[src/rtl/rst_sequencer_if.sv]
// rst_sequencer_if: lock/button inputs and reset/status outputs of the reset sequencer
// Signals: mmcm_locked, btn_rst (to sequencer); rst_out_n, state_out[1:0], lock_lost (from sequencer)
interface rst_sequencer_if;
  logic       mmcm_locked;
  logic       btn_rst;
  logic       rst_out_n;
  logic [1:0] state_out;
  logic       lock_lost;
  modport master (output mmcm_locked, output btn_rst, input rst_out_n, input state_out, input lock_lost);
  modport slave (input mmcm_locked, input btn_rst, output rst_out_n, output state_out, output lock_lost);
endinterface

[src/rtl/rst_sequencer.sv]
// rst_sequencer: MMCM-lock and debounced push-button driven reset sequencer
// Ports: clk (10 MHz), reset_n (async, active-low), bus.slave: mmcm_locked, btn_rst in;
//        rst_out_n (high only in RUN), state_out (0 WAIT_LOCK, 1 HOLD, 2 RUN), lock_lost (sticky) out
module rst_sequencer #(
  parameter int C_HOLD_CYCLES     = 16,
  parameter int C_DEBOUNCE_CYCLES = 100_000
) (
  input logic            clk,
  input logic            reset_n,
  rst_sequencer_if.slave bus
);
  typedef enum logic [1:0] {S_WAIT = 2'd0, S_HOLD = 2'd1, S_RUN = 2'd2} state_t;
  localparam logic [23:0] C_HMAX = 24'(C_HOLD_CYCLES - 1);
  localparam logic [23:0] C_DMAX = 24'(C_DEBOUNCE_CYCLES - 1);
  logic [1:0]  r_lock_sync;
  logic [1:0]  r_btn_sync;
  logic [23:0] r_db_cnt;
  logic        r_btn_db;
  logic [23:0] r_hold_cnt;
  logic [23:0] w_hold_nxt;
  state_t      r_state;
  state_t      w_next;
  logic        r_rst_out_n;
  logic        r_lock_lost;
  logic        w_locked_s;
  logic        w_btn_s;
  assign w_locked_s = r_lock_sync[1];
  assign w_btn_s    = r_btn_sync[1];
  always_ff @(posedge clk or negedge reset_n) begin
    if (!reset_n) begin
      r_lock_sync <= '0;
      r_btn_sync  <= '0;
      r_db_cnt    <= '0;
      r_btn_db    <= 1'b0;
    end else begin
      r_lock_sync <= {r_lock_sync[0], bus.mmcm_locked};
      r_btn_sync  <= {r_btn_sync[0], bus.btn_rst};
      if (w_btn_s == r_btn_db) r_db_cnt <= '0;
      else if (r_db_cnt == C_DMAX) begin
        r_btn_db <= w_btn_s;
        r_db_cnt <= '0;
      end else r_db_cnt <= r_db_cnt + 24'd1;
    end
  end
  always_comb begin
    w_next     = r_state;
    w_hold_nxt = r_hold_cnt;
    case (r_state)
      S_WAIT: if (w_locked_s) begin
        w_next     = S_HOLD;
        w_hold_nxt = '0;
      end
      S_HOLD: if (r_btn_db) w_hold_nxt = '0;
        else if (r_hold_cnt == C_HMAX) begin
          w_next     = S_RUN;
          w_hold_nxt = '0;
        end else w_hold_nxt = r_hold_cnt + 24'd1;
      S_RUN: if (r_btn_db) begin
        w_next     = S_HOLD;
        w_hold_nxt = '0;
      end
      default: w_next = S_WAIT;
    endcase
    // Lock loss overrides any button-driven transition on the same cycle.
    if (!w_locked_s) begin
      w_next     = S_WAIT;
      w_hold_nxt = '0;
    end
  end
  always_ff @(posedge clk or negedge reset_n) begin
    if (!reset_n) begin
      r_state     <= S_WAIT;
      r_hold_cnt  <= '0;
      r_rst_out_n <= 1'b0;
      r_lock_lost <= 1'b0;
    end else begin
      r_state     <= w_next;
      r_hold_cnt  <= w_hold_nxt;
      r_rst_out_n <= w_next == S_RUN;
      r_lock_lost <= r_lock_lost | (w_next == S_WAIT && r_state != S_WAIT);
    end
  end
  assign bus.rst_out_n = r_rst_out_n;
  assign bus.state_out = r_state;
  assign bus.lock_lost = r_lock_lost;
endmodule

[src/flat_wrapper.sv]
// flat-port wrapper written by rule: the top's interface ports become plain ports
module rst_sequencer_flat 
#(
  parameter int C_HOLD_CYCLES     = 16,
  parameter int C_DEBOUNCE_CYCLES = 100_000
)
  (clk, reset_n, bus_mmcm_locked, bus_btn_rst, bus_rst_out_n, bus_state_out, bus_lock_lost);
  rst_sequencer_if bus_i ();
  input logic clk;
  input logic reset_n;
  input wire logic [$bits(bus_i.mmcm_locked)-1:0] bus_mmcm_locked;
  input wire logic [$bits(bus_i.btn_rst)-1:0] bus_btn_rst;
  output wire logic [$bits(bus_i.rst_out_n)-1:0] bus_rst_out_n;
  output wire logic [$bits(bus_i.state_out)-1:0] bus_state_out;
  output wire logic [$bits(bus_i.lock_lost)-1:0] bus_lock_lost;
  assign bus_i.mmcm_locked = bus_mmcm_locked;
  assign bus_i.btn_rst = bus_btn_rst;
  assign bus_rst_out_n = bus_i.rst_out_n;
  assign bus_state_out = bus_i.state_out;
  assign bus_lock_lost = bus_i.lock_lost;
  rst_sequencer #(.C_HOLD_CYCLES(C_HOLD_CYCLES), .C_DEBOUNCE_CYCLES(C_DEBOUNCE_CYCLES)) u_core (.clk(clk), .reset_n(reset_n), .bus(bus_i));
endmodule
[config.mk]
export PLATFORM = asap7
export DESIGN_NAME = rst_sequencer_flat
export DESIGN_NICKNAME = d
export VERILOG_FILES = /design/src/rtl/rst_sequencer_if.sv /design/src/rtl/rst_sequencer.sv /design/src/flat_wrapper.sv
export SDC_FILE = /design/constraint.sdc
export NUM_CORES = 1
export LEC_CHECK = 0
export BUFFER_PORTS_ARGS = -buffer_cell BUFx2_ASAP7_75t_R
export CORE_MARGIN = 1
export CORE_UTILIZATION = 43
export CORNER = BC
export DETAILED_ROUTE_END_ITERATION = 7
export GPL_ROUTABILITY_DRIVEN = 0
export PLACE_DENSITY = 0.67
export REMOVE_ABC_BUFFERS = 1
export SYNTH_ARGS = -nofsm -noshare
export SYNTH_HDL_FRONTEND = slang
export SYNTH_SLANG_ARGS = --single-unit
[constraint.sdc]
# times in ps, capacitances in fF
create_clock -name clk -period 440 [get_ports clk]
set_input_delay 88 -clock clk [delete_from_list [all_inputs] [get_ports clk]]
set_output_delay 88 -clock clk [all_outputs]
set_load 1 [all_outputs]
After elaboration in Yosys (flattened, before gate mapping)
Index checks and enable logic that the tools add are counted.
{"block": "word_totals", "out_inout_bits": 4, "inputBits": 4, "wordCells": 38, "regBits": 57}
{"block": "op_classes", "bitwise": 2, "n_reduce_logical": 6, "addsub": 2, "eq_ne": 8, "muxes": 12}
{"operator": "24-bit two-way mux", "count": 6}
{"operator": "24-bit case mux with 3 select lines", "count": 1}
{"operator": "24-bit by 1-bit adder with 24-bit output, second input constant", "count": 2}
{"operator": "24-bit by 17-bit == test with 1-bit output, second input constant", "count": 1}
{"operator": "24-bit by 4-bit == test with 1-bit output, second input constant", "count": 1}
{"operator": "2-bit two-way mux", "count": 4}
{"operator": "2-bit case mux with 3 select lines", "count": 1}
{"operator": "2-bit == test, second input constant", "count": 2}
{"operator": "2-bit zero test", "count": 2}
{"operator": "4-bit inequality test, second input constant", "count": 1}
{"operator": "2-bit AND reduction", "count": 2}
{"operator": "3-bit inequality test, second input constant", "count": 1}
{"operator": "2-bit by 1-bit == test with 1-bit output, second input constant", "count": 1}
{"operator": "2-bit nonzero test", "count": 1}
{"operator": "1-bit == test", "count": 1}
{"operator": "1-bit logical AND", "count": 1}
{"operator": "1-bit inverter", "count": 1}
{"operator": "1-bit OR", "count": 1}

Depth between registers and ports, before layout
Gate-level depths: netlist of run 1.
{"block": "logic_depth", "word_depth": 8, "ltp_mapped": 7, "ltp_nobuf": 5}

Worst setup path before layout of run 1
Ideal clock, no wire load.
{"block": "synth_timing", "path_type": "register -> register", "startpoint": "register u_core.r_db_cnt[0]", "endpoint": "register u_core.r_db_cnt[20]", "synth_period_minus_slack_ps": 240.5, "setup_slack_ps": 199.5, "stages_incl_launch_ff": 7, "setup_time_ps": 14.8, "arrival_ps": 225.7, "cell_sequence": "DFFASRHQNx1 > OR5x1 > OR5x1 > BUFx6f > OR4x1 > OAI21x1 > AND3x2"}
{"block": "synth_between", "elab_chain_cells": 3, "word_cells_on_any_way": 4}
{"item": "start: declaration", "line_no": "rst_sequencer.sv:17", "rtl": "logic [23:0] r_db_cnt;"}
{"item": "start signal: assignment", "line_no": "rst_sequencer.sv:42", "rtl": "end else r_db_cnt <= r_db_cnt + 24'd1;"}
{"item": "24-bit by 1-bit adder with 24-bit output or 24-bit by 17-bit == test with 1-bit output (tied branches)", "line_no": "rst_sequencer.sv:42, rst_sequencer.sv:39"}
{"item": "24-bit two-way mux (*)", "line_no": "rst_sequencer.sv:39", "rtl": "else if (r_db_cnt == C_DMAX) begin"}
{"item": "24-bit two-way mux (*)", "line_no": "rst_sequencer.sv:38", "rtl": "if (w_btn_s == r_btn_db) r_db_cnt <= '0;"}
Every way passes the cells marked *; elsewhere a longest branch is shown, timed or not.
A chain may end at the register's enable or synchronous reset.

Worst setup path in the final report of run 1
{"block": "layout_timing", "startpoint": "register u_core.r_db_cnt[0]", "endpoint": "register u_core.r_db_cnt[15]"}
The elaborated chain is that of the path after synthesis.

==> results.ini, run 1 <==
[die]
die_h_um = 11.7
coreArea_um2 = 91.3
io_pins = 8
die_x_um = 11.7
dieArea_um2 = 137
rows = 35
initial_core_util_pct = 44.3

[final_layout]
multi_input_area_um2 = 17.7
diodes = 0
seqCellArea_um2 = 21.2
layout.nets = 316
final_area_um2 = 45.2
syn_to_final_growth_pct = 11.8
n_fill_cell = 461
drive_gt1_share_pct = 21.2

[job]
max-cap-violations = 0

[clock_tree]
cts_buffers = 5
insertion_delay_ps = 43
clk_pin_slew_worst_paths_ps = 34
cts_num_sinks = 56
cts_root_buf = BUFx2
h-tree-depth = 2
cts_resized = 0
cts_setup_buffers = 0
ctsHoldBuffers = 0
cts_tree = built
clock_path_buffers = 2

[timing]
setup_viol = 0
post-route-period-util_pct = 61.9
setup_tns_ps = 0
rsz0062_at_grt = false
final-hold-violation-count = 0
period_needed_ps = 272
fmax_ghz = 3.67
maxSlewHeadroom_pct = 45.1
skew_ps = 4.73
drv_slew = 0
worstMarginPinSlew_ps = 176

[outcome]
status = finished, final reports clean

[yosys]
yosys.area.top_type = DFFASRHQNx1
yosysMostFrequentCell = DFFASRHQNx1
seq_area_frac_synth_pct = 52.5
synth-warning-count = 1
postSynthAreaPerCell_um2 = 0.159
synth.top_cell.area_share_pct = 52.5
netlist_instances = 254
synthFlopType = DFFASRHQNx1
synth-seq-cells = 56
async_flop_share_pct = 100
synthTopCellsByCount = 56 x DFFASRHQNx1, 29 x AND3x1, 19 x OR4x1
ys_types = 23
netlist_area_um2 = 40.4
synthTopCellsByArea = DFFASRHQNx1 53%, AND3x1 6.3%, XOR2x2 6.0%

[setup_path]
endpoint_kind = flip-flop
crit_fanout = 13
cp-start-kind = flip-flop
rr_worst_depth = 5
cpMostUsedCell = OR5x1
required_ps = 471
cp_cell_sequence = OR5x1, OR5x1, OR4x1, XOR2x2, AND2x2
slowest_delay_ps = 63
crit_type = flip-flop to flip-flop
cp_slowest_cell = OR5x1
arrival_ps = 304

[pwr]
switching_share_pct = 32.0
p_sw_mw = 0.0704
p_clk_share_pct = 40.7
seqPwrFrac_pct = 51.8
p_per_area_nw_per_um2 = 4880
peakVddDrop_mv = 1.67
intPower_mw = 0.150
combPwrFrac_pct = 7.5
p_leak_nw = 19.5

[detailed_routing]
drt_iter0_drc = 85
wirelength_um = 598
wl_m4_um = 41
route.detailed.drc = 0
avgViaCountPerCell = 6.53
dr_total_vias = 2494
firstDrtPassIters = 3
ant_nets = 0
wl_per_cell_um = 1.57
routed-wl-m3_um = 286
routedLengthm2_um = 261

[global_route]
grt_pass1_vias = 2272
overflow = 0
grt_usage_pct = 5.62
grt_pass1_wl_um = 1030
grt_max_degree = 57

[place]
place_area_um2 = 44.5
io_buffers = 7
dp.final_hpwl_um = 419

[min_path]
hold_path_class = flip-flop to flip-flop
hold_path_depth = 1

[final timing paths]
check,from,endpoint,slack (ps)
setup / recovery,u_core.r_db_cnt[0],u_core.r_db_cnt[15],168
hold / removal,u_core.r_lock_sync[0],u_core.r_lock_sync[1],30
setup reg to reg,u_core.r_db_cnt[0],u_core.r_db_cnt[15],168
hold reg to reg,u_core.r_lock_sync[0],u_core.r_lock_sync[1],30
max in group asynchronous,reset_n,u_core.r_hold_cnt[22],329
min in group asynchronous,reset_n,u_core.r_db_cnt[23],77
[layer usage]
layer | vias up | track usage (%) | share of wire (%)
M7 | - | 0 | 0
M4 | 10 | 1.73 | 6.9
M1 | 959 | - | -
M6 | 0 | 0 | 0
M3 | 94 | 10.6 | 48
M5 | 0 | 1.34 | 1.3
M2 | 1431 | 14.0 | 44
[worst max-delay path, delay by kind of cell, from the launching register on]
family	cells	cell delay, ps
xor gates and xnor gates	1	28
DFF	1	59
and+or+nand+nor	4	170
[power by group through the flow]
stage | logic [mW] | registers, mW | clock network (mW)
detailed placement | 0.0166 | 0.118 | 0
finish | 0.0166 | 0.114 | 0.0896
global route | 0.0180 | 0.114 | 0.0965
global placement | 0.0166 | 0.118 | 0
floorplan | 0.0112 | 0.118 | 0
CTS | 0.0166 | 0.114 | 0.0921
[state kept, by name (all words and copies together), names as in the netlist]
| name | flops |
|---|---|
| u_core.r_btn_db | 1 |
| u_core.r_hold_cnt | 24 |
| u_core.bus.state_out | 1 |
| u_core.r_db_cnt | 24 |
| u_core.bus.rst_out_n | 1 |
| u_core.r_btn_sync | 2 |
| u_core.r_lock_sync | 2 |
| u_core.bus.lock_lost | 1 |
[metrics by stage]
step	util [%]	hold slack (ps)	worst slack (ps)	instances	total power [mW]
global placement	48.7	32.1	178	375	0.134
CTS	49.5	29.8	168	382	0.223
global route	49.5	30.7	160	382	0.229
floorplan	-	30.8	188	298	0.129
finish	49.5	30.0	168	382	0.220
detailed placement	48.7	32.4	174	375	0.134
[kinds of logic (layout without fill, tap and decap cells)]
kind of cell | after synthesis | after routing | share of synthesized area (%)
XOR/XNOR | 15 | 15 | 5.95
other | 1 | 56 | 0.108
AO/OA/AOI/OAI | 31 | 31 | 8.76
adder cells (fa/ha/maj) | 1 | 1 | 0.325
buffers and inverters | 24 | 27 | 3.57
flip-flops | 56 | 56 | 52.5
AND/OR/NAND/NOR | 126 | 126 | 28.8
[cells in the final DEF, fill, tap and decap left out, types with 13 or more instances in the layout]
| cell type | synthesis | routed |
|---|---|---|
| INVx1 | 13 | 13 |
| TIEHIx1 | 1 | 56 |
| DFFASRHQNx1 | 56 | 56 |
| XOR2x2 | 15 | 15 |
| OR3x1 | 18 | 18 |
| BUFx2 | 10 | 13 |
| OR4x1 | 19 | 19 |
| OAI21x1 | 18 | 18 |
| AND3x1 | 29 | 29 |
| AND2x2 | 16 | 16 |
| NAND2x1 | 18 | 18 |
[layout make-up]
class / count / area share [%]
tie: 56 / 5.42
clock buffer: 7 / 1.48
tap: 70 / 4.52
inverter: 13 / 1.26
sequential: 56 / 47.0
multi-input combinational: 173 / 39.2
timing repair buffer: 7 / 1.13
No activity file was read; power rests on OpenSTA's default activity.
==> run 2, diff against run 1 <==
--- a/config.mk
+++ b/config.mk
@@ -5,6 +5,7 @@
 export SDC_FILE = /design/constraint.sdc
 export NUM_CORES = 1
 export LEC_CHECK = 0
+export ABC_AREA = 1
 export BUFFER_PORTS_ARGS = -buffer_cell BUFx2_ASAP7_75t_R
 export CORE_MARGIN = 1
 export CORE_UTILIZATION = 43
==> constraint.sdc (replaced) <==
# times in ps, capacitances in fF
create_clock -name clk -period 260 [get_ports clk]
set_input_delay 52 -clock clk [delete_from_list [all_inputs] [get_ports clk]]
set_output_delay 52 -clock clk [all_outputs]
set_load 1 [all_outputs]
==> results.ini, run 2 <==
[pwr]
p_leak_nw = 26.0
finalPower_mw = 0.401
p_per_area_nw_per_um2 = 7040
peakVddDrop_mv = 2.97

[min_path]
hold_path_class = input port to flip-flop

[yosys]
yosysMostFrequentCell = NAND2x1
synthTopCellsByCount = 63 x NAND2x1, 56 x DFFASRHQNx1, 45 x NOR2x1
synth-seq-cells = 56
netlist_area_um2 = 51.2
ys_types = 34
synthTopCellsByArea = DFFASRHQNx1 41%, NAND2x1 11%, NOR2x1 7.7%
netlist_instances = 363
async_flop_share_pct = 100
seq_area_frac_synth_pct = 41.4
synth.top_cell.area_share_pct = 41.4
synthFlopType = DFFASRHQNx1
synth-warning-count = 1
yosys.area.top_type = DFFASRHQNx1
postSynthAreaPerCell_um2 = 0.141

[detailed_routing]
wl_m4_um = 50
top_layer = M5
dr_total_vias = 3202
firstDrtPassIters = 2
route.detailed.drc = 0
wl_per_cell_um = 1.62
routed-wl-m3_um = 385
wirelength_um = 828
avgViaCountPerCell = 6.27
ant_nets = 0
routedLengthm2_um = 380
drt_iter0_drc = 50

[timing]
drv_slew = 0
final-hold-violation-count = 0
rsz0062_at_grt = false
period_needed_ps = 219
setup_tns_ps = 0
worstMarginPinSlew_ps = 118
skew_ps = 3.41
setup_viol = 0
fmax_ghz = 4.57
post-route-period-util_pct = 84.2
maxSlewHeadroom_pct = 63.0

[clock_tree]
cts_setup_buffers = 0
cts_buffers = 5
cts_tree = built
cts_root_buf = BUFx4
cts_resized = 0
insertion_delay_ps = 45
ctsHoldBuffers = 0
h-tree-depth = 2
clock_path_buffers = 2
clk_pin_slew_worst_paths_ps = 22
cts_num_sinks = 56

[global_route]
grt_pass1_vias = 2914
grt_max_degree = 36
grt_usage_pct = 6.48
grt_pass1_wl_um = 1400
overflow = 0

[setup_path]
arrival_ps = 251
cp-start-kind = flip-flop
crit_type = flip-flop to flip-flop
slowest_delay_ps = 59
cp_slowest_cell = DFFASRHQNx1
cp_cell_sequence = NOR2x2, AND2x4, NAND3x2, OAI21x1, NAND2x2, AND3x2
endpoint_kind = flip-flop
crit_fanout = 10
worst-path-buf-inv = 0
crit_family = simple AND/OR/NAND/NOR gates
required_ps = 292

[place]
place_area_um2 = 56.2
dp.final_hpwl_um = 639
io_buffers = 7

[outcome]
status = finished, final reports clean

[final_layout]
layout.nets = 434
syn_to_final_growth_pct = 11.3
drive_gt1_share_pct = 16.7
final_common_cell = NAND2x1
diodes = 0
layout_common_cells = 63 x NAND2x1, 56 x DFFASRHQNx1, 56 x TIEHIx1
top_regs = u_core.r_db_cnt: 24 flops, u_core.r_hold_cnt: 24 flops
final_area_um2 = 57.0

[die]
die_x_um = 12.9
initial_core_util_pct = 43.7
die_h_um = 12.9
rows = 40
io_pins = 8
coreArea_um2 = 117
dieArea_um2 = 167

[job]
max-cap-violations = 0

[run 2: cell types whose count changed after synthesis, moves of 9 or more]
cell	previous run	this run
NAND2x1	18	63
NOR2x1	1	45
INVx1	13	41
OR3x1	18	0
OR4x1	19	4
AOI21x1	1	15
AND3x1	29	17
NAND3x1	0	12
BUFx2	10	1
NOR3x1	0	9
OA211x2	9	0
XOR2x2	15	6
[run 2: path summary, 6_finish.rpt]
path | start | end | slack (ps) | cells after the start
max | u_core.r_hold_cnt[0] | u_core.r_hold_cnt[5] | 41 | 6
min | bus_mmcm_locked | u_core.r_lock_sync[0] | 4 | 1
max reg2reg | u_core.r_hold_cnt[0] | u_core.r_hold_cnt[5] | 41 | 6
min reg2reg | u_core.r_btn_sync[0] | u_core.r_btn_sync[1] | 30 | 1
max in group asynchronous | reset_n | u_core.r_hold_cnt[21] | 173 | 2
min in group asynchronous | reset_n | u_core.r_db_cnt[2] | 25 | 1
[run 2: stage by stage]
| step | setup WS, ps | utilization (%) | instances | hold slack, ps |
|---|---|---|---|---|
| after global placement | 48.1 | 47.9 | 503 | 31.0 |
| after detailed placement | 44.8 | 47.9 | 503 | 31.6 |
| after floorplan | 49.8 | - | 413 | 30.8 |
| after global routing | 34.4 | 48.6 | 511 | 0.135 |
| final | 41.2 | 48.6 | 511 | 3.78 |
| after CTS | 41.4 | 48.6 | 511 | 1.97 |
[run 2: final cells by class]
cell class | instances | area, um2
timing repair buffer | 10 | 0.831
fill | 607 | 60.2
tie | 56 | 2.45
clock inverter | 1 | 0.0875
inverter | 46 | 2.10
clock buffer | 7 | 0.758
sequential | 56 | 21.2
tap | 80 | 2.33
multi-input combinational | 255 | 27.2
[run 2: logic make-up (layout without fill, tap and decap cells)]
kind of cell | count (synthesis) | after routing | share of synthesized area, %
compound gates | 55 | 55 | 12.3
flops | 56 | 56 | 41.4
other cells | 1 | 56 | 0.0854
buf+inv | 51 | 64 | 5.32
xor+xnor | 8 | 8 | 2.50
simple gates | 192 | 192 | 38.3
[run 2: worst register-to-register path, stage by stage (launching register included)]
cell,delay (ps)
DFFASRHQNx1,59
NOR2x2,21
AND2x4,23
NAND3x2,11
OAI21x1,28
NAND2x2,34
AND3x2,29
[run 2: power by group]
part | internal, mW | leakage, nW | switching [mW]
Clock | 0.0712 | 0.641 | 0.102
Sequential | 0.189 | 5.72 | 0.00385
Combinational | 0.00812 | 19.6 | 0.0272
Total | 0.268 | 26.0 | 0.133
[run 2: per-layer routing]
metal | track usage, % | up-vias
M1 | - | 1242
M2 | 17.0 | 1840
M5 | 1.44 | 0
M4 | 1.59 | 5
M7 | 0 | -
M3 | 11.9 | 115
M6 | 0 | 0
==> run 3, diff against run 2 <==
==> constraint.sdc (replaced) <==
# times in ps, capacitances in fF
create_clock -name clk -period 220 [get_ports clk]
set_input_delay 44 -clock clk [delete_from_list [all_inputs] [get_ports clk]]
set_output_delay 44 -clock clk [all_outputs]
set_load 1 [all_outputs]
==> results.ini, run 3 (same netlist as run 2, synthesis figures left out) <==
[global_route]
grt_max_degree = 35
grt_usage_pct = 6.46
overflow = 0
grt_pass1_vias = 2957
grt_pass1_wl_um = 1400

[clock_tree]
insertion_delay_ps = 46
cts_tree = built
clk_pin_slew_worst_paths_ps = 24
cts_root_buf = BUFx4
clock_path_buffers = 2
cts_resized = 0
cts_num_sinks = 56
cts_buffers = 5
h-tree-depth = 2

[die]
rows = 40
die_h_um = 12.9
die_x_um = 12.9
initial_core_util_pct = 43.7
io_pins = 8
dieArea_um2 = 167
coreArea_um2 = 117

[final_layout]
diodes = 0
layout_common_cells = 63 x NAND2x1, 56 x DFFASRHQNx1, 56 x TIEHIx1
final_common_cell = NAND2x1
layout.nets = 448
drive_gt1_share_pct = 19.3
syn_to_final_growth_pct = 13.8
top_regs = u_core.r_db_cnt: 24 flops, u_core.r_hold_cnt: 24 flops
seqCellArea_um2 = 21.2
multi_input_area_um2 = 27.2
n_fill_cell = 593

[setup_path]
required_ps = 253
r2r_start = u_core.r_hold_cnt[1]
endpoint_kind = flip-flop
crit_type = flip-flop to flip-flop
rr_worst_depth = 7
crit_fanout = 5
arrival_ps = 238
r2r_end = u_core.r_hold_cnt[21]
r2r_slack_ps = 15
cp-start-kind = flip-flop

[timing]
skew_ps = 4.19
setup_viol = 0
final-hold-violation-count = 0
fmax_ghz = 4.87
period_needed_ps = 205
post-route-period-util_pct = 93.3
worstMarginPinSlew_ps = 83.2
setup_tns_ps = 0
drv_slew = 0
maxSlewHeadroom_pct = 74.0
rsz0062_at_grt = false

[detailed_routing]
wirelength_um = 836
drt_iter0_drc = 54
route.detailed.drc = 0
firstDrtPassIters = 3
avgViaCountPerCell = 6.09
dr_total_vias = 3199
ant_nets = 0
wl_per_cell_um = 1.59

[min_path]
hold_path_class = input port to asynchronous set/reset pin

[pwr]
p_leak_nw = 27.7
peakVddDrop_mv = 4.17
finalPower_mw = 0.497
p_per_area_nw_per_um2 = 8530

[place]
io_buffers = 7
dp.final_hpwl_um = 658

[job]
max-cap-violations = 0

[outcome]
status = finished, final reports clean

-- run 3: cell count changes in the layout (fill, tap and decap cells not counted) --
cell	previous run	this run
BUFx2	8	9
INVx4	1	0
BUFx3	2	14
BUFx12	0	1
BUFx8	1	0
INVx5	0	2
-- run 3: how the worst max path moves through the flow --
stage	start	to	slack (ps)
2_1_floorplan	u_core.r_btn_db	u_core.r_hold_cnt[15]	10
3_3_place_gp	u_core.r_db_cnt[0]	u_core.r_db_cnt[15]	20
3_5_place_dp	u_core.r_db_cnt[0]	u_core.r_db_cnt[15]	17
4_1_cts	u_core.r_db_cnt[0]	u_core.r_db_cnt[15]	15
5_1_grt	u_core.r_db_cnt[0]	u_core.r_db_cnt[15]	6
6_report	u_core.r_hold_cnt[1]	u_core.r_hold_cnt[21]	15
-- run 3: what timing repair did --
| action | in CTS | in global routing |
|---|---|---|
| endpoints found under the hold margin | 2 | 0 |
| hold buffers | 2 | 0 |
| setup buffers | 0 | 0 |
-- run 3: where the power goes --
group | switching, mW | internal, mW | total [mW]
logic | 0.0334 | 0.0118 | 0.0452
clock network | 0.131 | 0.0937 | 0.225
registers | 0.00417 | 0.223 | 0.227
total | 0.168 | 0.329 | 0.497
-- run 3: metal layers --
metal / routed length [um] / vias up / track usage (%) / part of all wire [%]
M1: - / 1270 / - / -
M2: 384 / 1809 / 17.2 / 46
M3: 384 / 112 / 11.8 / 46
M4: 54 / 8 / 1.35 / 6.5
M5: 12 / 0 / 1.49 / 1.4
M6: 0 / 0 / 0 / 0
M7: 0 / - / 0 / 0
-- run 3: layout make-up --
type	instances	share of cell area, %
clock buffers	6	1.28
tie cells	56	4.20
repair buffers	24	3.48
well taps	80	4.00
flip-flops and latches	56	36.4
inverters	46	3.60
multi-input cells	255	46.7
clock inverters	2	0.350
-- run 3: through the flow --
stage                     util (%)  hold slack, ps  cell area [um2]  cells  setup WS, ps
after floorplan                  -            27.1             53.0    413          9.76
after global placement        48.8            30.9             57.2    515          20.5
after detailed placement      48.8            32.0             57.2    515          17.1
after CTS                     49.7            5.44             58.3    525          15.4
after global routing          49.7            3.11             58.3    525          5.92
final                         49.7            5.00             58.3    525          14.6
-- run 3: critical path, stage by stage, from the launching register on --
cell,delay [ps]
DFFASRHQNx1,54
NOR2x2,21
NAND2x2,17
NOR2x2,17
NAND2x1,24
NOR3x1,25
AND2x2,23
OAI21x1,8
